==> config.mk <==
export PLATFORM = ihp-sg13g2
export DESIGN_NAME = shell_hit_gen
export DESIGN_NICKNAME = d
export VERILOG_FILES = /design/src/rtl/shell_hit_gen.sv
export SDC_FILE = /design/constraint.sdc
export NUM_CORES = 1
export LEC_CHECK = 0
export ABC_CLOCK_PERIOD_IN_PS = 2900
export BUFFER_PORTS_ARGS = -buffer_cell sg13g2_buf_4
export CAP_MARGIN = 15
export CELL_PAD_IN_SITES_DETAIL_PLACEMENT = 0
export CELL_PAD_IN_SITES_GLOBAL_PLACEMENT = 1
export CORE_MARGIN = 20
export CORE_UTILIZATION = 47
export CTS_BUF_LIST = sg13g2_buf_2
export CTS_CLUSTER_SIZE = 4
export DETAILED_ROUTE_END_ITERATION = 8
export PLACE_DENSITY_LB_ADDON = 0.3
export SLEW_MARGIN = 0
export SYNTH_ARGS = -nofsm -noshare
export SYNTH_HDL_FRONTEND = slang
export SYNTH_SLANG_ARGS = --single-unit
==> constraint.sdc <==
create_clock -name clock -period 2.9 [get_ports clock]
set_input_delay 0.58 -clock clock [delete_from_list [all_inputs] [get_ports clock]]
set_output_delay 0.58 -clock clock [all_outputs]
set_load 0.05 [all_outputs]
==> src/rtl/shell_hit_gen.sv <==
// Tank shell launcher/stepper: flies one shell across the 128x128 map and emits a hit or miss pulse.
// Optional re-arm delay after each shell is built when SHELL_COOLDOWN_EN is defined.
module shell_hit_gen #(
    parameter logic [23:0] STEP_DIV = 24'd1_000_000,
    parameter logic [7:0]  MAP_MAX  = 8'd127,
    parameter logic [7:0]  HIT_W    = 8'd4,
    parameter logic [7:0]  HIT_H    = 8'd6,
    parameter logic [23:0] COOLDOWN = 24'd2_000_000
) (
    input  logic       clock,
    input  logic       reset,
    input  logic       fire,
    input  logic [7:0] shoot_x,
    input  logic [7:0] shoot_y,
    input  logic [7:0] shoot_info,
    input  logic [7:0] tgt_x,
    input  logic [7:0] tgt_y,
    input  logic       tgt_burst,
    output logic       hit,
    output logic       miss,
    output logic       shell_active,
    output logic [7:0] shell_x,
    output logic [7:0] shell_y
);

    typedef enum logic [1:0] {IDLE, FLY, COOL} state_t;

    // dir = shoot_info[2:1]: 0 N, 1 E, 2 S, 3 W
    state_t      state;
    logic [1:0]  dir;
    logic [23:0] step_cnt;
    logic        launch_ok;
    logic        accept;
    logic        collide;
    logic        at_edge;
    logic        unused_info;

    assign unused_info = ^shoot_info[7:3];
    assign launch_ok   = fire && !shoot_info[0];

`ifdef SHELL_COOLDOWN_EN
    logic [23:0] cool_cnt;
    // the last COOL cycle doubles as IDLE so a held fire relaunches exactly COOLDOWN clocks after entry
    assign accept = launch_ok &&
                    ((state == IDLE) || ((state == COOL) && (cool_cnt == COOLDOWN - 24'd1)));
    localparam state_t DONE_STATE = COOL;
`else
    assign accept = launch_ok && (state == IDLE);
    localparam state_t DONE_STATE = IDLE;
`endif

    // 9-bit compare keeps tgt+HIT-1 from wrapping near the map edge
    always_comb begin
        collide = !tgt_burst &&
                  ({1'b0, shell_x} >= {1'b0, tgt_x}) &&
                  ({1'b0, shell_x} <= {1'b0, tgt_x} + {1'b0, HIT_W} - 9'd1) &&
                  ({1'b0, shell_y} >= {1'b0, tgt_y}) &&
                  ({1'b0, shell_y} <= {1'b0, tgt_y} + {1'b0, HIT_H} - 9'd1);
    end

    always_comb begin
        at_edge = 1'b0;
        case (dir)
            2'd0: at_edge = (shell_y == 8'd0);
            2'd1: at_edge = (shell_x >= MAP_MAX);
            2'd2: at_edge = (shell_y >= MAP_MAX);
            2'd3: at_edge = (shell_x == 8'd0);
            default: at_edge = 1'b0;
        endcase
    end

    always_ff @(posedge clock) begin
        if (reset) begin
            state        <= IDLE;
            dir          <= 2'd0;
            step_cnt     <= 24'd0;
            hit          <= 1'b0;
            miss         <= 1'b0;
            shell_active <= 1'b0;
            shell_x      <= 8'd0;
            shell_y      <= 8'd0;
`ifdef SHELL_COOLDOWN_EN
            cool_cnt     <= 24'd0;
`endif
        end else begin
            hit  <= 1'b0;
            miss <= 1'b0;
            if (accept) begin
                state        <= FLY;
                dir          <= shoot_info[2:1];
                step_cnt     <= 24'd0;
                shell_active <= 1'b1;
                shell_x      <= shoot_x;
                shell_y      <= shoot_y;
            end else begin
                case (state)
                    IDLE: state <= IDLE;
                    FLY: begin
                        if (collide) begin
                            hit          <= 1'b1;
                            shell_active <= 1'b0;
                            state        <= DONE_STATE;
`ifdef SHELL_COOLDOWN_EN
                            cool_cnt     <= 24'd0;
`endif
                        end else if (step_cnt == STEP_DIV - 24'd1) begin
                            step_cnt <= 24'd0;
                            if (at_edge) begin
                                miss         <= 1'b1;
                                shell_active <= 1'b0;
                                state        <= DONE_STATE;
`ifdef SHELL_COOLDOWN_EN
                                cool_cnt     <= 24'd0;
`endif
                            end else begin
                                case (dir)
                                    2'd0: shell_y <= shell_y - 8'd1;
                                    2'd1: shell_x <= shell_x + 8'd1;
                                    2'd2: shell_y <= shell_y + 8'd1;
                                    default: shell_x <= shell_x - 8'd1;
                                endcase
                            end
                        end else begin
                            step_cnt <= step_cnt + 24'd1;
                        end
                    end
`ifdef SHELL_COOLDOWN_EN
                    COOL: begin
                        if (cool_cnt == COOLDOWN - 24'd1) state <= IDLE;
                        else cool_cnt <= cool_cnt + 24'd1;
                    end
`endif
                    default: state <= IDLE;
                endcase
            end
        end
    end

endmodule

==> results of run 1 <==
-- report_power, final --
part	internal, mW	total (mW)	switching, mW
Sequential	0.879	0.898	0.0189
Clock	0.0638	0.209	0.145
Combinational	0.132	0.329	0.197
-- synthesized netlist by cell type --
cell	instances
mux2_1	2
nor2_2	2
dfrbpq_1	46
nand4_1	19
buf_2	10
xor2_1	1
a21oi_1	30
nor3_1	17
a21o_2	2
nor2_1	28
or3_1	12
or4_1	16
nor2b_1	23
or2_1	10
buf_16	7
o21ai_1	59
nand3b_1	5
nand2b_1	23
a21oi_2	22
and3_1	8
nor4_2	1
nor3_2	1
and4_1	2
a221oi_1	6
buf_4	4
nand2_1	48
a22oi_1	11
buf_8	7
xnor2_1	4
and3_2	2
nand3_1	37
buf_1	24
a21o_1	6
nor4_1	25
and2_1	7
nand2b_2	2
tiehi	1
inv_1	26
-- kinds of logic after synthesis --
family,share of synthesized area
and+or+nand+nor,0.369
AOI/OAI and AO/OA,0.191
buffers and inverters,0.126
DFF,0.299
xor gates and xnor gates,0.00963
muxes,0.00481
other,0.000963
-- final cells by class --
cell class | instances | area [um^2] | area share
Multi-Input combinational cell | 431 | 4330 | 0.521
Clock buffer | 9 | 81.6 | 0.00981
Clock inverter | 2 | 10.9 | 0.00131
Inverter | 26 | 142 | 0.0170
Sequential cell | 46 | 2250 | 0.271
Timing Repair Buffer | 103 | 1170 | 0.140
Tie cell | 46 | 334 | 0.0401
-- metal layers --
metal	up-vias	track usage	part of all wire
Metal1	2182	-	-
Metal2	1866	0.202	0.56
Metal3	100	0.104	0.41
Metal4	0	0	0.032
Metal5	-	0	0
-- flip-flops by register name (all words and copies together) (netlist names) --
name / count
shell_x: 8
step_cnt: 24
dir: 2
miss: 1
shell_y: 8
shell_active: 1
hit: 1
state: 1
-- critical path: stages --
cell,delay [ns]
buf_4,0.06
o21ai_1,0.22
and2_1,0.18
nor4_1,0.06
nor4_1,0.20
nand4_1,0.18
a221oi_1,0.19
o21ai_1,0.20
o21ai_1,0.16
buf_1,0.18
buf_1,0.18
or4_1,0.14
a21oi_2,0.05
-- per-stage QoR --
stage,area [um^2],total power [mW],std cells,setup slack [ns]
CTS,8320,1.44,663,0.433
floorplan,7870,1.16,601,0.721
finish,8320,1.44,663,0.449
detailed placement,8230,1.24,652,0.167
global route,8320,1.50,663,0.151
global placement,8230,1.24,652,0.199
-- worst paths after layout --
kind                                                 from                         to  slack, ns  cells after the start
worst min register to register  step_cnt[19]$_SDFFE_PP0P_  step_cnt[19]$_SDFFE_PP0P_       0.34                      2
worst min-delay path            step_cnt[19]$_SDFFE_PP0P_  step_cnt[19]$_SDFFE_PP0P_       0.34                      2
worst max register to register    shell_y[1]$_SDFFE_PP0P_  step_cnt[20]$_SDFFE_PP0P_       0.46                     14
worst max-delay path                             tgt_x[0]  step_cnt[20]$_SDFFE_PP0P_       0.45                     13
==> reports/qor.yml, run 1 <==
outcome: "finished, final reports clean"
start_util: 0.494
hold_viol: 0
crit_fanout: 8
drt-initial-drc-count: 308
clkLatencyLatePin_ns: 0.27
peakVddDrop_mv: 2.15
path_clk_slew_ns: 0.08
holdWs_ns: 0.344
dieArea_um2: 27800
tightest_slew_ns: 0.354
ant_nets: 0
setup_tns_ns: 0
grt_max_degree: 9
vias: 4148
core-area_um2: 15300
post-route-util: 0.545
dp_hpwl_um: 12200
wl_per_cell_um: 23.0
cts-root-buf: "buf_2"
p_leak_nw: 463
post_cts_resized: 0
cp_data_arrival_time_ns: 2.59
drv_cap: 0
synthToLayoutAreaGrowth_pct: 10.3
cts_made_buffers: 9
rsz0062_at_grt: "false"
fillerInstances: 933
overflow: 0
routed-wl-metal4_um: 492
critPathKind: "primary input to flop"
ys_types: 38
syn_area_um2: 7540
ios: 63
taps: 0
synth_top_cell_by_area: "dfrbpq_1"
cts_tree: "built"
dr_wl_metal3_um: 6260
p_per_area_nw_per_um2: 173
vias_per_cell: 6.26
finalMaxSlewViolations: 0
dieWidth_um: 167
h-tree-depth: 3
yosysSeqAreaShare: 0.299
grt_use_total: 0.0735
holdBufCountCts: 0
drt_pass1_iterations: 4
ys_ff_latch: 46
wirelength_metal2_um: 8520
cts_setup_buffers: 0
slew_headroom: 0.859
clock-sinks: 46
wirelength_um: 15300
clock.fmax_mhz: 408
syn_avg_cell_area_um2: 13.6
antenna_found_initial: 0
num_antenna_cells: 0
synthCells: 556
ctsLongestPathBuffers: 2
grt_pass1_vias: 4020
synthTopCellsByArea: "dfrbpq_1 (30%), o21ai_1 (7.1%), nand2_1 (4.6%)"
cp-end-kind: "flop"
cp-start-kind: "primary input"
final_layout_size_suffix_gt1_frac: 0.152
most-common-layout-cells: "o21ai_1 (59), buf_4 (57), nand2_1 (48), dfrbpq_1 (46), tiehi (46)"
placementRows: 32
hold_path.class: "flop to flop"
required_ns: 3.04
fin_skew_ns: 0.0172
gp_congestion: 0.544
drc: 0
port_buffers: 57
fin_nets: 707
final.min_clock_period_ns: 2.45
yosysTopAreaCellShare: 0.299
grt_pass1_wl_um: 24700
setup_viol: 0
die_h_um: 167
ys_warn_count: 1
final_common_cell: "o21ai_1"
final.period_utilization: 0.845
drv_fanout: 0
No activity file was read; power rests on OpenSTA's default activity.
==> run 2: changes to the inputs <==
--- a/config.mk
+++ b/config.mk
@@ -5,13 +5,14 @@
 export SDC_FILE = /design/constraint.sdc
 export NUM_CORES = 1
 export LEC_CHECK = 0
-export ABC_CLOCK_PERIOD_IN_PS = 2900
+export ABC_AREA = 1
+export ABC_CLOCK_PERIOD_IN_PS = 2300
 export BUFFER_PORTS_ARGS = -buffer_cell sg13g2_buf_4
 export CAP_MARGIN = 15
 export CELL_PAD_IN_SITES_DETAIL_PLACEMENT = 0
 export CELL_PAD_IN_SITES_GLOBAL_PLACEMENT = 1
 export CORE_MARGIN = 20
-export CORE_UTILIZATION = 47
+export CORE_UTILIZATION = 45
 export CTS_BUF_LIST = sg13g2_buf_2
 export CTS_CLUSTER_SIZE = 4
 export DETAILED_ROUTE_END_ITERATION = 8
==> constraint.sdc (replaced) <==
create_clock -name clock -period 2.3 [get_ports clock]
set_input_delay 0.46 -clock clock [delete_from_list [all_inputs] [get_ports clock]]
set_output_delay 0.46 -clock clock [all_outputs]
set_load 0.05 [all_outputs]
==> run 2 against run 1 <==
Global-route usage decreased by 0.11 points. Non-clock buffer count decreased by 27. Sequential power increased by 26%. Worst setup slack got worse by 0.059 ns. Combinational power increased by 23%. Clock skew decreased by 0.0036 ns. First-iteration DRC count decreased by 36%. Cell area decreased by 6.4%. Critical path depth increased by 1. Critical endpoint is now shell_x[7]$_SDFFE_PP0P_. Highest routed layer unchanged.
==> reports/qor.yml, run 2 <==
outcome: "finished, final reports clean"
largest-register: "step_cnt"
vias_per_cell: 5.54
hold_viol: 0
cts_tree: "built"
largest_reg_flops: 24
layout_setup_ws_ns: 0.390
taps: 0
cp_data_arrival_time_ns: 2.04
start_util: 0.467
cts-root-buf: "buf_2"
ys_warn_count: 1
wirelength_um: 13600
setup_tns_ns: 0
dp_slack_ns: 0.136
synth_top_cell_by_area: "dfrbpq_1"
post_cts_resized: 0
ff2ff_setup_slack_ns: 0.39
dp_cells: 651
hold_path.class: "flop to flop"
wl_per_cell_um: 20.5
grt_pass1_wl_um: 22200
synthToLayoutAreaGrowth_pct: 17.6
r2r_cells: 14
timing.rr.start: "dir[0]$_SDFFE_PP0P_"
slew_headroom: 0.838
drt_pass1_iterations: 4
drc: 0
synth_top_flop_cell: "dfrbpq_1"
die_h_um: 161
grt_use_total: 0.0724
clkLatencyLatePin_ns: 0.26
grt_pass1_vias: 3721
final.period_utilization: 0.830
crit_end: "shell_x[7]$_SDFFE_PP0P_"
antenna_found_initial: 0
clock-sinks: 46
cp-start-kind: "flop"
post-route-util: 0.550
rsz0062_at_grt: "false"
clock.fmax_mhz: 524
crit_fanout: 8
setup_viol: 0
reg.largest.list: "step_cnt x24, shell_x x8, shell_y x8"
cts_made_buffers: 9
ios: 63
dieWidth_um: 161
path_clk_slew_ns: 0.07
num_antenna_cells: 0
h-tree-depth: 3
syn_avg_cell_area_um2: 12.0
drv_cap: 0
port_buffers: 57
syn_area_um2: 6630
fillerInstances: 894
final_layout_size_suffix_gt1_frac: 0.136
fin_skew_ns: 0.0137
synthTopCellsByArea: "dfrbpq_1 (34%), nand2_1 (10%), nor2_1 (6.8%)"
dieArea_um2: 26000
layoutNonFillerInstCount: 662
ys_ff_latch: 46
cp-end-kind: "flop"
p_per_area_nw_per_um2: 230
overflow: 0
cts_setup_buffers: 0
drv_fanout: 0
ys_types: 35
ctsLongestPathBuffers: 2
synthCells: 554
ant_nets: 0
peakVddDrop_mv: 6.60
final_common_cell: "nand2_1"
vias: 3666
grt_max_degree: 9
drt-initial-drc-count: 197
critPathKind: "flop to flop"
fin_nets: 706
synth_most_common_cell: "nand2_1"
timing.rr.end: "shell_x[7]$_SDFFE_PP0P_"
holdBufCountCts: 0
placementRows: 31
tightest_slew_ns: 0.405
required_ns: 2.44
dp_hpwl_um: 11000
final.min_clock_period_ns: 1.91
synth_common_cells: "nand2_1 (95), inv_1 (63), nor2_1 (62)"
cp-startpoint: "dir[0]$_SDFFE_PP0P_"
finalMaxSlewViolations: 0
yosysSeqAreaShare: 0.340
most-common-layout-cells: "nand2_1 (95), inv_1 (65), nor2_1 (62), buf_4 (57)"
core-area_um2: 14200
yosysTopAreaCellShare: 0.340
p_leak_nw: 422
gp_congestion: 0.489
-- run 2: cell type report --
class | count | area [um^2] | share of cell area
clock buffer | 9 | 81.6 | 0.0105
clock inverter | 2 | 10.9 | 0.00140
inverter | 66 | 368 | 0.0473
multi-input combinational | 417 | 3770 | 0.485
sequential | 46 | 2250 | 0.289
tie | 46 | 334 | 0.0429
timing repair buffer | 76 | 967 | 0.124
-- run 2: how the worst min path moves through the flow --
stage / slack, ns / from / cells after the start / endpoint
after floorplan: 0.28 / step_cnt[3]$_SDFFE_PP0P_ / 2 / step_cnt[3]$_SDFFE_PP0P_
after global placement: 0.30 / step_cnt[3]$_SDFFE_PP0P_ / 2 / step_cnt[3]$_SDFFE_PP0P_
after detailed placement: 0.30 / step_cnt[3]$_SDFFE_PP0P_ / 2 / step_cnt[3]$_SDFFE_PP0P_
after CTS: 0.32 / step_cnt[3]$_SDFFE_PP0P_ / 2 / step_cnt[3]$_SDFFE_PP0P_
after global routing: 0.31 / reset / 2 / state[0]$_SDFFE_PP0P_
final: 0.31 / step_cnt[3]$_SDFFE_PP0P_ / 2 / step_cnt[3]$_SDFFE_PP0P_
-- run 2: worst max-delay path, cell delays in order (launching register included) --
cell      delay, ns
dfrbpq_1       0.24
inv_1          0.10
nor2_1         0.34
inv_1          0.25
nor2_1         0.12
nor2_1         0.09
nand2_1        0.05
nor2_1         0.05
nand2_1        0.06
mux2_1         0.18
nand2_1        0.04
nand3_1        0.08
o21ai_1        0.05
nand2_1        0.07
a21oi_1        0.06
-- run 2: power breakdown --
group	switching (mW)	internal, mW
registers	0.0293	1.10
clock network	0.172	0.0803
logic	0.236	0.170
total	0.438	1.36
-- run 2: metal layers --
layer / global-route usage / routed length, um / vias to the layer above
Metal5: 0 / 0 / -
Metal4: 0 / 311 / 0
Metal3: 0.104 / 5530 / 50
Metal2: 0.198 / 7720 / 1594
Metal1: - / - / 2022
-- run 2: kinds of logic (layout without fill, tap and decap cells) --
family / after synthesis / in the layout / synth area share
AOI/OAI and AO/OA: 88 / 88 / 0.127
and+or+nand+nor: 306 / 306 / 0.392
xor gates and xnor gates: 22 / 22 / 0.0482
other: 1 / 46 / 0.00110
buffers and inverters: 90 / 153 / 0.0893
DFF: 46 / 46 / 0.340
muxes: 1 / 1 / 0.00274
-- run 2: through the flow --
| step | hold WS [ns] | cell area [um^2] | power, mW |
|---|---|---|---|
| after floorplan | 0.285 | 6950 | 1.44 |
| after global routing | 0.314 | 7790 | 1.89 |
| after CTS | 0.318 | 7790 | 1.81 |
| final | 0.314 | 7790 | 1.79 |
| after global placement | 0.297 | 7700 | 1.55 |
| after detailed placement | 0.297 | 7700 | 1.56 |
==> run 3: changes to the inputs <==
--- a/config.mk
+++ b/config.mk
@@ -6,13 +6,13 @@
 export NUM_CORES = 1
 export LEC_CHECK = 0
 export ABC_AREA = 1
-export ABC_CLOCK_PERIOD_IN_PS = 2300
+export ABC_CLOCK_PERIOD_IN_PS = 1600
 export BUFFER_PORTS_ARGS = -buffer_cell sg13g2_buf_4
 export CAP_MARGIN = 15
 export CELL_PAD_IN_SITES_DETAIL_PLACEMENT = 0
 export CELL_PAD_IN_SITES_GLOBAL_PLACEMENT = 1
 export CORE_MARGIN = 20
-export CORE_UTILIZATION = 45
+export CORE_UTILIZATION = 40
 export CTS_BUF_LIST = sg13g2_buf_2
 export CTS_CLUSTER_SIZE = 4
 export DETAILED_ROUTE_END_ITERATION = 8
==> constraint.sdc (replaced) <==
create_clock -name clock -period 1.6 [get_ports clock]
set_input_delay 0.32 -clock clock [delete_from_list [all_inputs] [get_ports clock]]
set_output_delay 0.32 -clock clock [all_outputs]
set_load 0.05 [all_outputs]
==> run 3 against run 2 <==
The run now ends with negative setup slack unresolved. Critical path depth is 3 higher. Highest routed layer unchanged. Critical endpoint is now step_cnt[23]$_SDFFE_PP0P_. Largest cell class unchanged. Register-to-register slack worse by 0.45 ns. Sequential power is 42% higher. Largest power group unchanged.
==> reports/qor.yml, run 3 (synthesized netlist as in run 2, its figures left out) <==
outcome: "finished with violations"
violations: "negative setup slack"
vias: 4128
layout_setup_ws_ns: -0.0580
wl_per_cell_um: 20.0
hold_viol: 0
dieWidth_um: 169
power.share.switching: 0.256
setup_viol: 7
crit_fanout: 3
drt-initial-drc-count: 166
tightest_slew_ns: 0.199
dp_slack_ns: -0.257
rsz0062_at_grt: "true"
fin_nets: 814
port_buffers: 57
cp-start-kind: "flop"
most-common-layout-cells: "buf_1 (112), nand2_1 (68), inv_1 (55), buf_4 (55), tiehi (46)"
crit_end: "step_cnt[23]$_SDFFE_PP0P_"
hold_path.class: "primary input to flop"
vias_per_cell: 5.33
critPathKind: "flop to flop"
grt_max_degree: 9
fin_skew_ns: 0.0119
seqPwrFrac: 0.571
finalMaxSlewViolations: 0
synthToLayoutAreaGrowth_pct: 38.8
setup_tns_ns: -0.165
drv_fanout: 0
final.period_utilization: 1.04
ctsLongestPathBuffers: 2
p_per_area_nw_per_um2: 307
stdcell_area_um2: 9200
cts_made_buffers: 9
grt_use_total: 0.0714
drv_cap: 0
largest_reg_flops: 24
antenna_found_initial: 0
pwr-share-clk: 0.162
wirelength_um: 15500
num_antenna_cells: 0
p_comb_frac: 0.267
finalPower_mw: 2.82
largest-register: "step_cnt"
cp-startpoint: "step_cnt[3]$_SDFFE_PP0P_"
gp_congestion: 0.479
placementRows: 33
ant_nets: 0
taps: 0
wirelength_metal2_um: 9200
clock.fmax_mhz: 603
start_util: 0.414
ios: 63
path_clk_slew_ns: 0.08
drc: 0
slowest_stage: "dfrbpq_1"
clkLatencyLatePin_ns: 0.27
worstPathCellList: "inv_1 -> nor3_2 -> nand2_2 -> inv_4 -> nand3_1 -> nor2_2 -> nand2_2 -> nor2_2 -> nand2_2 -> nor3_2 -> nand2_2 -> nor2_2 -> nand2b_2 -> nor2_2 -> nand3_1 -> nand2_1 -> nor2b_2"
p_int_mw: 2.10
peakVddDrop_mv: 3.43
p_leak_nw: 467
required_ns: 1.75
final_layout_size_suffix_gt1_frac: 0.253
dp_hpwl_um: 12200
placed_area_um2: 8420
drt_pass1_iterations: 4
routed-wl-metal4_um: 371
switchingPower_mw: 0.722
grt_pass1_wl_um: 24000
overflow: 0
cts-root-buf: "buf_2"
final.min_clock_period_ns: 1.66
reg.largest.list: "step_cnt x24, shell_x x8, shell_y x8"
cts_tree: "built"
top_layer_used: "Metal4"
r2r_cells: 17
cp_data_arrival_time_ns: 1.81
dieArea_um2: 28500
slew_headroom: 0.921
dr_wl_metal3_um: 5900
cpPeakStageDelay_ns: 0.20
final_common_cell: "buf_1"
clock-sinks: 46
core-area_um2: 16000
timing.rr.start: "step_cnt[3]$_SDFFE_PP0P_"
timing.rr.end: "step_cnt[23]$_SDFFE_PP0P_"
ff2ff_setup_slack_ns: -0.06
cp-end-kind: "flop"
h-tree-depth: 3
die_h_um: 169
grt_pass1_vias: 3999
[run 3: final cells by class]
| cell class | count | area, um^2 |
|---|---|---|
| Multi-Input combinational cell | 417 | 4080 |
| Sequential cell | 46 | 2270 |
| Clock inverter | 2 | 10.9 |
| Tie cell | 46 | 334 |
| Fill cell | 951 | 6790 |
| Timing Repair Buffer | 184 | 1970 |
| Inverter | 66 | 401 |
| Clock buffer | 14 | 127 |
[run 3: repair_timing]
action	CTS	global route
setup endpoints to repair	17	42
pin swaps	0	33
setup buffers	0	19
hold endpoints to repair	0	0
hold buffers	0	0
resized for setup	4	95
cloned	0	0
[run 3: routing by layer]
layer | vias up | global-route usage
Metal3 | 90 | 0.101
Metal4 | 0 | 0
Metal5 | - | 0
Metal1 | 2249 | -
Metal2 | 1789 | 0.196
[run 3: power by group through the flow]
stage	Sequential [mW]	Combinational, mW	Clock, mW
2_1_floorplan	1.69	0.378	0
3_3_place_gp	1.64	0.652	0
3_5_place_dp	1.65	0.662	0
4_1_cts	1.61	0.669	0.477
5_1_grt	1.61	0.824	0.519
6_report	1.61	0.753	0.456
[run 3: how the worst min path moves through the flow]
stage               slack [ns]                        to  depth (start not counted)                startpoint
finish                    0.21   shell_y[7]$_SDFFE_PP0P_                          2                     reset
global route              0.17   shell_y[2]$_SDFFE_PP0P_                          2                     reset
CTS                       0.19   shell_y[2]$_SDFFE_PP0P_                          2                     reset
detailed placement        0.30  step_cnt[3]$_SDFFE_PP0P_                          2  step_cnt[3]$_SDFFE_PP0P_
global placement          0.30  step_cnt[3]$_SDFFE_PP0P_                          2  step_cnt[3]$_SDFFE_PP0P_
floorplan                 0.28  step_cnt[3]$_SDFFE_PP0P_                          2  step_cnt[3]$_SDFFE_PP0P_
[run 3: critical path: cells and delay by family (launching register included)]
kind / cells / cell delay, ns
simple gates: 15 / 1.27
flops: 1 / 0.20
buf+inv: 2 / 0.08
[run 3: metrics by stage]
stage,hold slack (ns),instances,util
after floorplan,0.285,599,-
after global placement,0.298,741,0.527
after detailed placement,0.296,741,0.527
after CTS,0.191,757,0.537
after global routing,0.168,775,0.575
final,0.211,775,0.575
